===== src/rtl/idli_ibuf_m_if.sv =====
`default_nettype none
//==============================================================================
// Module      : idli_ibuf_m_if
// Description : SQI-side nibble stream and decoder-side valid/ready bundle
//               for the idli instruction buffer.
// Revision    : 1.0 - initial release
//==============================================================================
interface idli_ibuf_m_if;

    typedef logic [3:0] sqi_data_t;

    sqi_data_t i_ibuf_sqi_data;
    logic      i_ibuf_sqi_vld;
    logic      o_ibuf_space;
    logic      i_ibuf_flush;
    sqi_data_t o_ibuf_enc;
    logic      o_ibuf_enc_vld;
    logic      i_ibuf_enc_rdy;
    logic      o_ibuf_enc_last;
    logic      o_ibuf_ovf;

    // Buffer side
    modport slave (
        input  i_ibuf_sqi_data,
        input  i_ibuf_sqi_vld,
        output o_ibuf_space,
        input  i_ibuf_flush,
        output o_ibuf_enc,
        output o_ibuf_enc_vld,
        input  i_ibuf_enc_rdy,
        output o_ibuf_enc_last,
        output o_ibuf_ovf
    );

    // SQI controller / decoder side
    modport master (
        output i_ibuf_sqi_data,
        output i_ibuf_sqi_vld,
        input  o_ibuf_space,
        output i_ibuf_flush,
        input  o_ibuf_enc,
        input  o_ibuf_enc_vld,
        output i_ibuf_enc_rdy,
        input  o_ibuf_enc_last,
        input  o_ibuf_ovf
    );

endinterface
`default_nettype wire


===== src/rtl/idli_ibuf_m.sv =====
`default_nettype none
//==============================================================================
// Module      : idli_ibuf_m
// Description : Nibble-serial instruction buffer between the SQI controller
//               and the decoder. Circular FIFO of DEPTH*4 nibbles with
//               word-granular space indication and last-nibble tagging.
//               Define IDLI_IBUF_BYPASS_EN for a zero-latency empty-buffer
//               bypass from SQI to decoder.
// Revision    : 1.0 - initial release
//==============================================================================
module idli_ibuf_m #(
    parameter int DEPTH = 4
) (
    input  logic          i_ibuf_gck,
    input  logic          i_ibuf_rst,
    idli_ibuf_m_if.slave  ibuf
);

    localparam int c_NIB        = DEPTH * 4;
    localparam int c_AW         = $clog2(c_NIB);
    localparam int c_PW         = c_AW + 1;
    localparam int c_WORD_NIBS  = 4;
    localparam logic [c_PW-1:0] c_PTR_ONE = c_PW'(1);

    logic [c_PW-1:0] r_wr_ptr;
    logic [c_PW-1:0] r_rd_ptr;
    logic [3:0]      r_mem [c_NIB];
    logic [1:0]      r_pos;
    logic            r_ovf;

    logic [c_AW-1:0] w_wr_idx;
    logic [c_AW-1:0] w_rd_idx;
    logic [c_PW-1:0] w_occ;
    logic [3:0]      w_data;
    logic            w_sqi_vld;
    logic            w_rdy;
    logic            w_flush;
    logic            w_empty;
    logic            w_full;
    logic            w_bypass;
    logic            w_vld;
    logic            w_wr_en;
    logic            w_rd_en;
    logic            w_pop;
    logic            w_drop;

    assign w_data    = ibuf.i_ibuf_sqi_data;
    assign w_sqi_vld = ibuf.i_ibuf_sqi_vld;
    assign w_rdy     = ibuf.i_ibuf_enc_rdy;
    assign w_flush   = ibuf.i_ibuf_flush;

    assign w_wr_idx = r_wr_ptr[c_AW-1:0];
    assign w_rd_idx = r_rd_ptr[c_AW-1:0];
    assign w_occ    = r_wr_ptr - r_rd_ptr;

    // Wrap bit disambiguates full from empty when the index bits match
    assign w_empty = (r_wr_ptr == r_rd_ptr);
    assign w_full  = (w_wr_idx == w_rd_idx) && (r_wr_ptr[c_AW] != r_rd_ptr[c_AW]);

`ifdef IDLI_IBUF_BYPASS_EN
    assign w_bypass = w_empty & w_sqi_vld & w_rdy & ~w_flush;
`else
    assign w_bypass = 1'b0;
`endif

    assign w_vld   = ~w_empty | w_bypass;
    assign w_wr_en = w_sqi_vld & ~w_full & ~w_flush & ~w_bypass;
    assign w_drop  = w_sqi_vld & w_full & ~w_flush;
    assign w_rd_en = ~w_empty & w_rdy & ~w_flush;
    assign w_pop   = w_vld & w_rdy & ~w_flush;

    assign ibuf.o_ibuf_enc      = w_bypass ? w_data : r_mem[w_rd_idx];
    assign ibuf.o_ibuf_enc_vld  = w_vld;
    assign ibuf.o_ibuf_enc_last = w_vld & (r_pos == 2'd3);
    assign ibuf.o_ibuf_ovf      = r_ovf;
    // Registered occupancy only; a same-cycle pop does not open space early
    assign ibuf.o_ibuf_space    = (c_NIB - int'(w_occ)) >= c_WORD_NIBS;

    always_ff @(posedge i_ibuf_gck) begin
        if (i_ibuf_rst) begin
            r_wr_ptr <= '0;
            r_rd_ptr <= '0;
        end else if (w_flush) begin
            r_wr_ptr <= '0;
            r_rd_ptr <= '0;
        end else begin
            if (w_wr_en) begin
                r_wr_ptr <= r_wr_ptr + c_PTR_ONE;
            end
            if (w_rd_en) begin
                r_rd_ptr <= r_rd_ptr + c_PTR_ONE;
            end
        end
    end

    always_ff @(posedge i_ibuf_gck) begin
        if (i_ibuf_rst) begin
            for (int i = 0; i < c_NIB; i++) begin
                r_mem[i] <= '0;
            end
        end else if (w_wr_en) begin
            r_mem[w_wr_idx] <= w_data;
        end
    end

    always_ff @(posedge i_ibuf_gck) begin
        if (i_ibuf_rst || w_flush) begin
            r_pos <= 2'd0;
        end else if (w_pop) begin
            r_pos <= r_pos + 2'd1;
        end
    end

    always_ff @(posedge i_ibuf_gck) begin
        if (i_ibuf_rst) begin
            r_ovf <= 1'b0;
        end else if (w_drop) begin
            r_ovf <= 1'b1;
        end
    end

endmodule
`default_nettype wire


===== src/flat_wrapper.sv =====
// flat-port wrapper written by rule: the top's interface ports become plain ports
module idli_ibuf_m_flat 
#(
    parameter int DEPTH = 4
)
  (i_ibuf_gck, i_ibuf_rst, ibuf_i_ibuf_sqi_data, ibuf_i_ibuf_sqi_vld, ibuf_o_ibuf_space, ibuf_i_ibuf_flush, ibuf_o_ibuf_enc, ibuf_o_ibuf_enc_vld, ibuf_i_ibuf_enc_rdy, ibuf_o_ibuf_enc_last, ibuf_o_ibuf_ovf);
  idli_ibuf_m_if ibuf_i ();
  input  logic i_ibuf_gck;
  input  logic i_ibuf_rst;
  input wire logic [$bits(ibuf_i.i_ibuf_sqi_data)-1:0] ibuf_i_ibuf_sqi_data;
  input wire logic [$bits(ibuf_i.i_ibuf_sqi_vld)-1:0] ibuf_i_ibuf_sqi_vld;
  output wire logic [$bits(ibuf_i.o_ibuf_space)-1:0] ibuf_o_ibuf_space;
  input wire logic [$bits(ibuf_i.i_ibuf_flush)-1:0] ibuf_i_ibuf_flush;
  output wire logic [$bits(ibuf_i.o_ibuf_enc)-1:0] ibuf_o_ibuf_enc;
  output wire logic [$bits(ibuf_i.o_ibuf_enc_vld)-1:0] ibuf_o_ibuf_enc_vld;
  input wire logic [$bits(ibuf_i.i_ibuf_enc_rdy)-1:0] ibuf_i_ibuf_enc_rdy;
  output wire logic [$bits(ibuf_i.o_ibuf_enc_last)-1:0] ibuf_o_ibuf_enc_last;
  output wire logic [$bits(ibuf_i.o_ibuf_ovf)-1:0] ibuf_o_ibuf_ovf;
  assign ibuf_i.i_ibuf_sqi_data = ibuf_i_ibuf_sqi_data;
  assign ibuf_i.i_ibuf_sqi_vld = ibuf_i_ibuf_sqi_vld;
  assign ibuf_o_ibuf_space = ibuf_i.o_ibuf_space;
  assign ibuf_i.i_ibuf_flush = ibuf_i_ibuf_flush;
  assign ibuf_o_ibuf_enc = ibuf_i.o_ibuf_enc;
  assign ibuf_o_ibuf_enc_vld = ibuf_i.o_ibuf_enc_vld;
  assign ibuf_i.i_ibuf_enc_rdy = ibuf_i_ibuf_enc_rdy;
  assign ibuf_o_ibuf_enc_last = ibuf_i.o_ibuf_enc_last;
  assign ibuf_o_ibuf_ovf = ibuf_i.o_ibuf_ovf;
  idli_ibuf_m #(.DEPTH(DEPTH)) u_core (.i_ibuf_gck(i_ibuf_gck), .i_ibuf_rst(i_ibuf_rst), .ibuf(ibuf_i));
endmodule

===== config.mk =====
export PLATFORM = asap7
export DESIGN_NAME = idli_ibuf_m_flat
export DESIGN_NICKNAME = d
export VERILOG_FILES = /design/src/rtl/idli_ibuf_m_if.sv /design/src/rtl/idli_ibuf_m.sv /design/src/flat_wrapper.sv
export SDC_FILE = /design/constraint.sdc
export NUM_CORES = 1
export LEC_CHECK = 0
export BUFFER_PORTS_ARGS = -buffer_cell BUFx4_ASAP7_75t_R
export CAP_MARGIN = 40
export CORE_MARGIN = 1
export CORE_UTILIZATION = 42
export CORNER = TC
export CTS_BUF_LIST = BUFx8_ASAP7_75t_R BUFx16f_ASAP7_75t_R
export DETAILED_ROUTE_END_ITERATION = 12
export SLEW_MARGIN = 20
export SYNTH_ARGS = -nofsm -noshare
export SYNTH_HDL_FRONTEND = slang
export SYNTH_SLANG_ARGS = --single-unit

===== constraint.sdc =====
# times in ps, capacitances in fF
create_clock -name i_ibuf_gck -period 320 [get_ports i_ibuf_gck]
set_clock_uncertainty 20 [all_clocks]
set_input_delay 64 -clock i_ibuf_gck [delete_from_list [all_inputs] [get_ports i_ibuf_gck]]
set_output_delay 64 -clock i_ibuf_gck [all_outputs]
set_load 2 [all_outputs]

==> results of run 1 <==
[through the flow]
step | total power [uW] | utilization (%) | setup TNS (ps) | cells | cell area [sq um]
after floorplan | 337 | - | 0 | 503 | 64.4
after global placement | 347 | 47.1 | -15.3 | 613 | 70.4
after detailed placement | 348 | 47.1 | -19.6 | 613 | 70.4
after CTS | 605 | 50.0 | -370 | 640 | 74.7
after global routing | 617 | 50.6 | -683 | 643 | 75.6
final | 603 | 50.6 | -517 | 643 | 75.6
[final cells by class]
| type | instances | area share [%] |
|---|---|---|
| Clock buffer | 13 | 3.20 |
| Clock inverter | 3 | 0.308 |
| Inverter | 45 | 2.64 |
| Multi-Input combinational cell | 334 | 48.0 |
| Sequential cell | 81 | 31.2 |
| Tap cell | 90 | 3.47 |
| Timing Repair Buffer | 77 | 11.2 |
[state kept, by name (all words and copies together), names as in the netlist, named ones only]
name / flops
u_core.r_rd_ptr: 5
u_core.r_mem: 64
u_core.r_wr_ptr: 5
u_core.ibuf.o_ibuf_ovf: 1
u_core.r_pos: 2
[metal layers]
layer / wire length, um / GRT usage (%) / share of wire (%)
M4: 81 / 1.82 / 6.2
M3: 638 / 15.5 / 49
M7: 0 / 0 / 0
M2: 564 / 18.1 / 43
M6: 0 / 0 / 0
M5: 28 / 2.35 / 2.1
[kinds of logic after synthesis]
kind of cell    after synthesis  synth area share (%)
xor+xnor                     15                  3.83
fa+ha+maj                     1                 0.204
simple gates                159                  24.3
flops                        81                  36.7
compound gates              158                  26.5
buf+inv                      89                  8.49
[how the worst max path moves through the flow]
| stage | to | slack (ps) | depth (start not counted) |
|---|---|---|---|
| after floorplan | ibuf_o_ibuf_enc[0] | 0.2 | 7 |
| after global placement | ibuf_o_ibuf_enc[3] | -5 | 7 |
| after detailed placement | ibuf_o_ibuf_enc[2] | -5 | 7 |
| after CTS | ibuf_o_ibuf_enc[0] | -66 | 7 |
| after global routing | ibuf_o_ibuf_enc[3] | -74 | 7 |
| final | ibuf_o_ibuf_enc[1] | -64 | 7 |
[what timing repair did]
item,in CTS,in global routing
setup buffers,11,3
setup endpoints to repair,7,50
hold buffers,0,0
pin swaps,11,20
resized for setup,13,11
gates cloned,0,1
[worst max-delay path, stage by stage, from the launching register on]
cell,delay (ps)
DFFHQNx2,69
BUFx6f,31
NAND2x1,10
OA211x2,37
OR3x1,30
AND3x1,18
AO21x1,22
BUFx4,27
[cells in the final DEF, fill, tap and decap left out, types with 4 or more instances in the layout]
cell / netlist / routed
DFFHQNx1: 81 / 80
INVx1: 45 / 44
NAND2x1: 40 / 38
AO21x1: 38 / 38
OA211x2: 37 / 37
BUFx3: 3 / 37
OAI21x1: 36 / 36
OA21x2: 32 / 32
BUFx6f: 1 / 24
AND3x1: 23 / 22
AND2x2: 20 / 20
NOR2x1: 19 / 19
OR3x1: 17 / 17
NOR3x1: 12 / 12
BUFx8: 0 / 12
BUFx4: 0 / 11
OR4x1: 9 / 9
XOR2x2: 8 / 8
AO21x2: 8 / 8
AND5x2: 2 / 6
OR5x1: 6 / 6
OR2x2: 5 / 5
XNOR2x1: 4 / 4
BUFx4f: 4 / 4
[power by group]
group	internal (uW)	switching (uW)
Combinational	14.9	21.0
Clock	152	113
Sequential	302	0.981
Total	468	135
==> results.md, run 1 <==
* Status: finished, violations left
* Synth top area share at 36.7%
* Async SR Flop Fraction at 0%
* Global route total overflow at 0
* Detailed Place HPWL at 932 um
* Die ar. at 207 sq um
* Post-Syn Nets at 512
* H-tree Lvls at 3
* PD cells at approximately 8000 nW/um^2
* WL final at 1.31 mm
* First-pass GRT wire length at 2.06 mm
* Critical path class: flip-flop to output port
* Final antenna-violating net count at 0
* Setup violators final at 22
* Syn Inst Count at about 500
* Hold Path Stages at 2
* Diodes inserted at 0
* Total of max-cap violations at 0
* RR Startpoint: u_core.r_wr_ptr[1]
* Num rows at 45
* Hold Crit Class: primary input to flip-flop
* Post-Syn Area at 64.4 sq um
* Worst slew margin at 36.9%
* Register bit total from synthesis at ~80
* Post-DR vias/cell at 7.07
* Worst slack at placement at -5.25 ps
* P_leak at 0.0872 uW
* Hold_sp: ibuf_i_ibuf_sqi_data[3]
* Synth Warn # at 1
* Failing checks: negative setup slack
* Post-layout min period at between 300 and 400 ps
* Worst EP required at 236 ps
* Ys flop type: DFFHQNx1
* Final nets at roughly 560
* VDD IR max at 2.86 mV
* Largest cells by area after synthesis: DFFHQNx1 (37%), OA211x2 (6.7%), OAI21x1 (6.5%)
* CTS tree: built
* Drt pass-1 iters at 4
* Area Growth Syn to Fin at 17.4%
* Core area at 150 sq um
* RSZ-0062 raised after global routing: yes
* Crit path capture type: output port
* Most frequent cell after synthesis: DFFHQNx1
* Avg Cell Area, Syn at 0.128 sq um
* R2R Path End: u_core.r_mem[5][2]
* CP max FO at 17
* Root buf cell: BUFx8
* WL/cell at 2.04 um
* R2r setup slk at -17 ps
* Largest net degree at the start of global routing at 57
* Total CTS buffers at 9
* Area of the multi-input gates at ~36 sq um
* Sequential area share after synthesis at 36.7%
* Synth unique cells at 33
* Worst Hold Path EP: u_core.r_mem[8][3]
* Fillers at 775
* Port Buffer Count at 16
* Die W at 14.4 um
* Max Freq at 2600 MHz
* Routability cong. at 0.579
* WHS at 35.2 ps
* Storage cell area at 23.6 sq um
* Max Slew Vio Count at 0
* Synth area leader: DFFHQNx1
* Number of global-route vias before repair at 4047
* Worst-Margin Slew at slightly above 200 ps
* Clk sink count at 81
* Starting Density at a little over two fifths
* Hold Fails Final Rpt at 0
* Synth cell count leaders: DFFHQNx1 (81), INVx1 (45), NAND2x1 (40)
* Total track usage at 7.77%
* Share of cells above drive strength 1 at ~40%
* Clock transition at path regs at roughly 18 ps
* WP data arrival at 300 ps
* CP Launch Type: flip-flop
* Clock buffer depth at 2
* Residual DRC at 0
* Tcrit/Tclk final at 120%
* Later-pin clock latency in the skew report at between 50 and 60 ps
* Die Y at 14.4 um
* R2R cell count at 9
* Post-route setup slack at -63.9 ps
* Number of I/O pins at 17
* DR iter-0 viols at 91
* Total number of vias at about 4500
Note: power is estimated with default switching activity, not from simulation.
==> run 2, diff against run 1 <==
==> constraint.sdc (replaced) <==
# times in ps, capacitances in fF
create_clock -name i_ibuf_gck -period 410 [get_ports i_ibuf_gck]
set_clock_uncertainty 20 [all_clocks]
set_input_delay 82 -clock i_ibuf_gck [delete_from_list [all_inputs] [get_ports i_ibuf_gck]]
set_output_delay 82 -clock i_ibuf_gck [all_outputs]
set_load 2 [all_outputs]
==> run 2 against run 1 <==
The flow still finishes with violations (negative setup slack). Final cell count shrank 5.3%. Critical path depth is 1 higher. Power is 23% lower. Setup slack better by 62 ps. Critical path type unchanged. Flip-flop and latch count unchanged. First-iteration DRC count fell by 36%. Via count fell by 3.9%. Register-to-register slack better by 83 ps. Global-route usage fell by 0.34 points. Combinational power down 23%.
==> results.md, run 2 (synthesis results as in run 1) <==
* Status: finished, violations left
* Failing checks: negative setup slack
* Num rows at 45
* Share of cells above drive strength 1 at ~36%
* Detail Route M3 WL at about 630 um
* RR Startpoint: u_core.r_rd_ptr[1]
* Total of max-cap violations at 0
* Crit path capture type: output port
* Top delay family on crit path: compound AO/OA/AOI/OAI gates
* Layout Utilization at 47.8%
* Combinational share of power at 6.0%
* WHS at around 47 ps
* Hold_sp: u_core.r_mem[10][3]
* Commonest non-fill, non-tap cell in the layout: DFFHQNx1
* Clk sink count at 81
* First-pass GRT wire length at about 2.0 mm
* # hold bufs at CTS at 0
* Root buf cell: BUFx8
* Max reg flops at 64
* Die Y at 14.4 um
* Port Buffer Count at 16
* Diodes inserted at 0
* Hold Crit Class: flip-flop to flip-flop
* Number of I/O pins at 17
* RSZ-0062 raised after global routing: yes
* Die W at approximately 14 um
* Pint at 364 uW
* Net Switching at 98.7 uW
* Buf/Inv on CP at 3
* R2r setup slk at roughly 66 ps
* R2R cell count at 6
* WP data arrival at 310 ps
* Routed wl M4 at approximately 83 um
* P_leak at 0.0780 uW
* Detailed Place HPWL at ~900 um
* Slowest-stage cell, CP: DFFHQNx2
* H-tree Lvls at 3
* Largest net degree at the start of global routing at 35
* Core area at 150 sq um
* Worst EP required at between 300 and 400 ps
* Tcrit/Tclk final at 100%
* PD cells at 6480 nW/um^2
* Critical path class: flip-flop to output port
* Starting Density at 43.1%
* CTS tree: built
* Clock buffer depth at 2
* Drt pass-1 iters at 2
* Routability cong. at 0.535
* VDD IR max at around 2.3 mV
* Post-layout min period at between 400 and 500 ps
* Die ar. at approximately 210 sq um
* Global route total overflow at 0
* Clock group share of total power at 42.9%
* DR iter-0 viols at 58
* Worst slew margin at between 70% and 80%
* Post-route setup slack at -2.00 ps
* Final nets at 523
* Total CTS buffers at 9
* Post-DR vias/cell at 7.17
* Area Growth Syn to Fin at 10.9%
* Number of global-route vias before repair at 3818
* Max Slew Vio Count at 0
* Slowest cell delay on critical path at 71 ps
* Total number of vias at 4367
* R2R Path End: u_core.r_mem[0][2]
* Sw frac at 21.3%
* CP max FO at 7
* Wl on M2 at 548 um
* Largest regs: u_core.r_mem x64, u_core.r_rd_ptr x5, u_core.r_wr_ptr x5
* Final antenna-violating net count at 0
* CP Launch Type: flip-flop
* Total track usage at under 10%
* Worst-Margin Slew at about 95 ps
* WL final at 1.28 mm
* Leading cell types in the layout, fill and taps excluded: DFFHQNx1 (75), INVx1 (44), NAND2x1 (40)
* Sequential share of power at about half
* Top cell by count, worst path: AO21x1
* Crit path cell chain: BUFx3, BUFx6f, NAND2x1, OA211x2, OA21x2, AO21x1, AO21x1, BUFx4f
* Setup TNS at -3.21 ps
* Setup violators final at 2
* WL/cell at 2.10 um
* Residual DRC at 0
* Most flops, register: u_core.r_mem
* Hold Path Stages at 2
* Max Freq at 2430 MHz
* Clock transition at path regs at 17 ps
* Hold Fails Final Rpt at 0
* Worst Hold Path EP: u_core.r_mem[10][3]
* Later-pin clock latency in the skew report at 54 ps
==> run 2: worst max path at each step <==
stage	endpoint	slack, ps	cells after the start
after floorplan	ibuf_o_ibuf_enc[1]	68	7
after global placement	ibuf_o_ibuf_enc[3]	47	7
after detailed placement	ibuf_o_ibuf_enc[1]	45	7
after CTS	ibuf_o_ibuf_space	0.9	6
after global routing	ibuf_o_ibuf_enc[1]	-10	8
final	ibuf_o_ibuf_enc[1]	-2	8
==> run 2: per-stage QoR <==
stage	std cells	setup slack, ps	power, uW	area (sq um)
floorplan	503	67.7	263	64.4
global placement	575	46.9	269	66.1
detailed placement	577	45.0	271	66.8
CTS	595	0.907	465	69.6
global route	609	-10.1	473	71.4
finish	609	-2.00	463	71.4
==> run 2: repair_timing <==
| item | in CTS | in global routing |
|---|---|---|
| cloned | 0 | 4 |
| pin swaps | 0 | 10 |
| resized for setup | 5 | 23 |
| setup endpoints to repair | 5 | 6 |
| setup buffers | 2 | 10 |
==> run 2: power by group through the flow <==
stage | clock, uW | sequential, uW | combinational (uW)
floorplan | 0 | 244 | 18.5
global placement | 0 | 245 | 24.6
detailed placement | 0 | 245 | 26.6
CTS | 201 | 237 | 26.9
global route | 208 | 236 | 29.0
finish | 199 | 237 | 27.8
==> run 2: layout make-up <==
class,instances,area (sq um)
Inverter,45,2.04
Timing Repair Buffer,44,5.18
Fill cell,751,78.1
Clock inverter,3,0.146
Sequential cell,81,23.7
Clock buffer,13,2.42
Tap cell,90,2.62
Multi-Input combinational cell,333,35.3
==> run 2: worst min-delay path, cell delays in order, from the launching register on <==
cell	delay, ps
DFFHQNx1	54
OAI21x1	10
OA21x2	16
==> run 2: per-layer routing <==
layer	part of all wire, %	track usage (%)
M2	43	17.8
M4	6.5	2.31
M7	0	0
M5	1.4	1.58
M6	0	0
M3	49	14.4
==> run 3, diff against run 2 <==
--- a/config.mk
+++ b/config.mk
@@ -7,6 +7,7 @@
 export LEC_CHECK = 0
 export BUFFER_PORTS_ARGS = -buffer_cell BUFx4_ASAP7_75t_R
 export CAP_MARGIN = 40
+export CORE_ASPECT_RATIO = 0.7
 export CORE_MARGIN = 1
 export CORE_UTILIZATION = 42
 export CORNER = TC
==> run 3 against run 2 <==
The run now ends clean. Clock power decreased by 14%. Global-route usage increased by 0.59 points. Sequential power about the same. Design area decreased by 1.0%. Largest power group unchanged.
==> results.md, run 3 (synthesis results as in run 1) <==
* Die ar. at 208 sq um
* P_leak at 0.0781 uW
* Residual DRC at 0
* Area Growth Syn to Fin at 9.78%
* Hold Fails Final Rpt at 0
* Slowest-stage cell, CP: DFFHQNx2
* Tcrit/Tclk final at 99.3%
* Number of I/O pins at 17
* First-pass GRT wire length at about 2.1 mm
* Final antenna-violating net count at 0
* Clk sink count at 81
* Pint at 335 uW
* DP Area at between 60 and 70 sq um
* CTS tree: built
* Slowest cell delay on critical path at 60 ps
* Post-layout min period at 407 ps
* Setup violators final at 0
* Total CTS buffers at 9
* Status: completed
* Core area at ~150 sq um
* Clock buffer depth at 2
* Fin area at 70.7 sq um
* WL/cell at 2.29 um
* Critical path class: flip-flop to output port
* Max Slew Vio Count at 0
* Number of global-route vias before repair at 3890
* Sequential share of power at a little over half
* Die Y at 12.4 um
* CP Launch Type: flip-flop
* WL final at approximately 1.4 mm
* Die W at 16.8 um
* H-tree Lvls at 3
* WP data arrival at 305 ps
* Clock transition at path regs at 17 ps
* VDD IR max at 2.62 mV
* Crit path capture type: output port
* Combinational share of power at 6.5%
* Worst slack at placement at 47.7 ps
* Net Switching at between 100 and 150 uW
* Total of max-cap violations at 0
* Starting Density at 42.6%
* Storage cell area at around 24 sq um
* Later-pin clock latency in the skew report at 54 ps
* Clock group share of total power at 39.4%
* Num rows at 38
* Crit path cell chain: BUFx6f, BUFx12f, NAND2x1, OA211x2, OR3x1, AND3x1, AO21x1, BUFx4f
* Leading cell types in the layout, fill and taps excluded: DFFHQNx1 (76), INVx1 (42), NAND2x1 (40)
* Drt pass-1 iters at 4
* Worst slew margin at 70.1%
* Total track usage at around 8%
* DR iter-0 viols at 114
* RSZ-0062 raised after global routing: yes
* Top delay family on crit path: buffers and inverters
* Worst EP required at slightly above 300 ps
* Port Buffer Count at 16
* Root buf cell: BUFx8
* Fillers at between 700 and 800
* WHS at 46.7 ps
* Most flops, register: u_core.r_mem
* Max reg flops at 64
* Sw frac at 23.3%
* Largest net degree at the start of global routing at 28
* Total number of vias at about 4600
* Post-route setup slack at roughly 3 ps
* Hold Crit Class: flip-flop to flip-flop
* PD cells at between 6000 and 7000 nW/um^2
* Area of the multi-input gates at 35.3 sq um
* Worst-Margin Slew at 95.7 ps
* Global route total overflow at 0
* Max Freq at 2460 MHz
* Detailed Place HPWL at 960 um
* Share of cells above drive strength 1 at approximately 36%
* # hold bufs at CTS at 0
* Buf/Inv on CP at 3
* Routability cong. at 0.576
* Commonest non-fill, non-tap cell in the layout: DFFHQNx1
* CP max FO at 6
* Largest regs: u_core.r_mem x64, u_core.r_rd_ptr x5, u_core.r_wr_ptr x5
* Diodes inserted at 0
* Final nets at 520
* Post-DR vias/cell at 7.72
-- run 3: cell count changes in the layout (fill, tap and decap cells not counted), moves of 2 or more --
cell     delta
BUFx4       -2
BUFx8       -2
BUFx12f     +3
INVx3       +3
BUFx6f      -2
INVx1       -2
BUFx3       -3
-- run 3: worst paths after layout --
check,start,cells after the start,end,slack (ps)
min,u_core.r_mem[10][2],2,u_core.r_mem[10][2],47
min reg2reg,u_core.r_mem[10][2],2,u_core.r_mem[10][2],47
max reg2reg,u_core.r_rd_ptr[0],6,u_core.r_mem[0][2],59
max,flip-flop,8,ibuf_o_ibuf_enc[2],3
-- run 3: repair_timing --
item	4_1_cts	5_1_grt
endpoints found under the setup margin	5	6
pin swaps	1	10
resized for setup	14	18
setup buffers	2	6
gates cloned	4	1
-- run 3: stage by stage --
step / TNS (ps) / util, % / total power, uW / std cells
3_5_place_dp: 0 / 43.9 / 272 / 563
2_1_floorplan: 0 / - / 263 / 503
4_1_cts: 0 / 45.9 / 439 / 584
3_3_place_gp: 0 / 43.4 / 270 / 561
6_report: 0 / 46.8 / 437 / 591
5_1_grt: -13.9 / 46.8 / 448 / 591
-- run 3: power by group through the flow --
| stage | Combinational, uW | Clock, uW | Sequential (uW) |
|---|---|---|---|
| detailed placement | 27.0 | 0 | 245 |
| CTS | 27.4 | 175 | 237 |
| finish | 28.3 | 172 | 236 |
| global placement | 24.9 | 0 | 245 |
| floorplan | 18.5 | 0 | 244 |
| global route | 29.6 | 182 | 236 |
-- run 3: worst reg2reg max path, stage delays in order, from the launching register on --
cell	delay [ps]
DFFHQNx2	78
BUFx3	30
XOR2x2	25
OR5x1	68
AND4x1	55
NAND2x1	40
AO21x1	24
-- run 3: area by class of cell --
cell class / instances / area share (%)
inverter: 45 / 2.85
timing repair buffer: 41 / 7.53
clock inverter: 5 / 0.536
tap: 76 / 3.13
clock buffer: 10 / 2.47
sequential: 81 / 33.5
multi-input combinational: 333 / 50.0
-- run 3: layer usage --
| layer | up-vias | wire length (um) | track usage (%) |
|---|---|---|---|
| M7 | - | 0 | 0 |
| M2 | 2552 | 641 | 22.4 |
| M6 | 0 | 0 | 0 |
| M5 | 0 | 12 | 1.29 |
| M3 | 245 | 573 | 13.6 |
| M4 | 15 | 127 | 2.03 |
| M1 | 1749 | - | - |
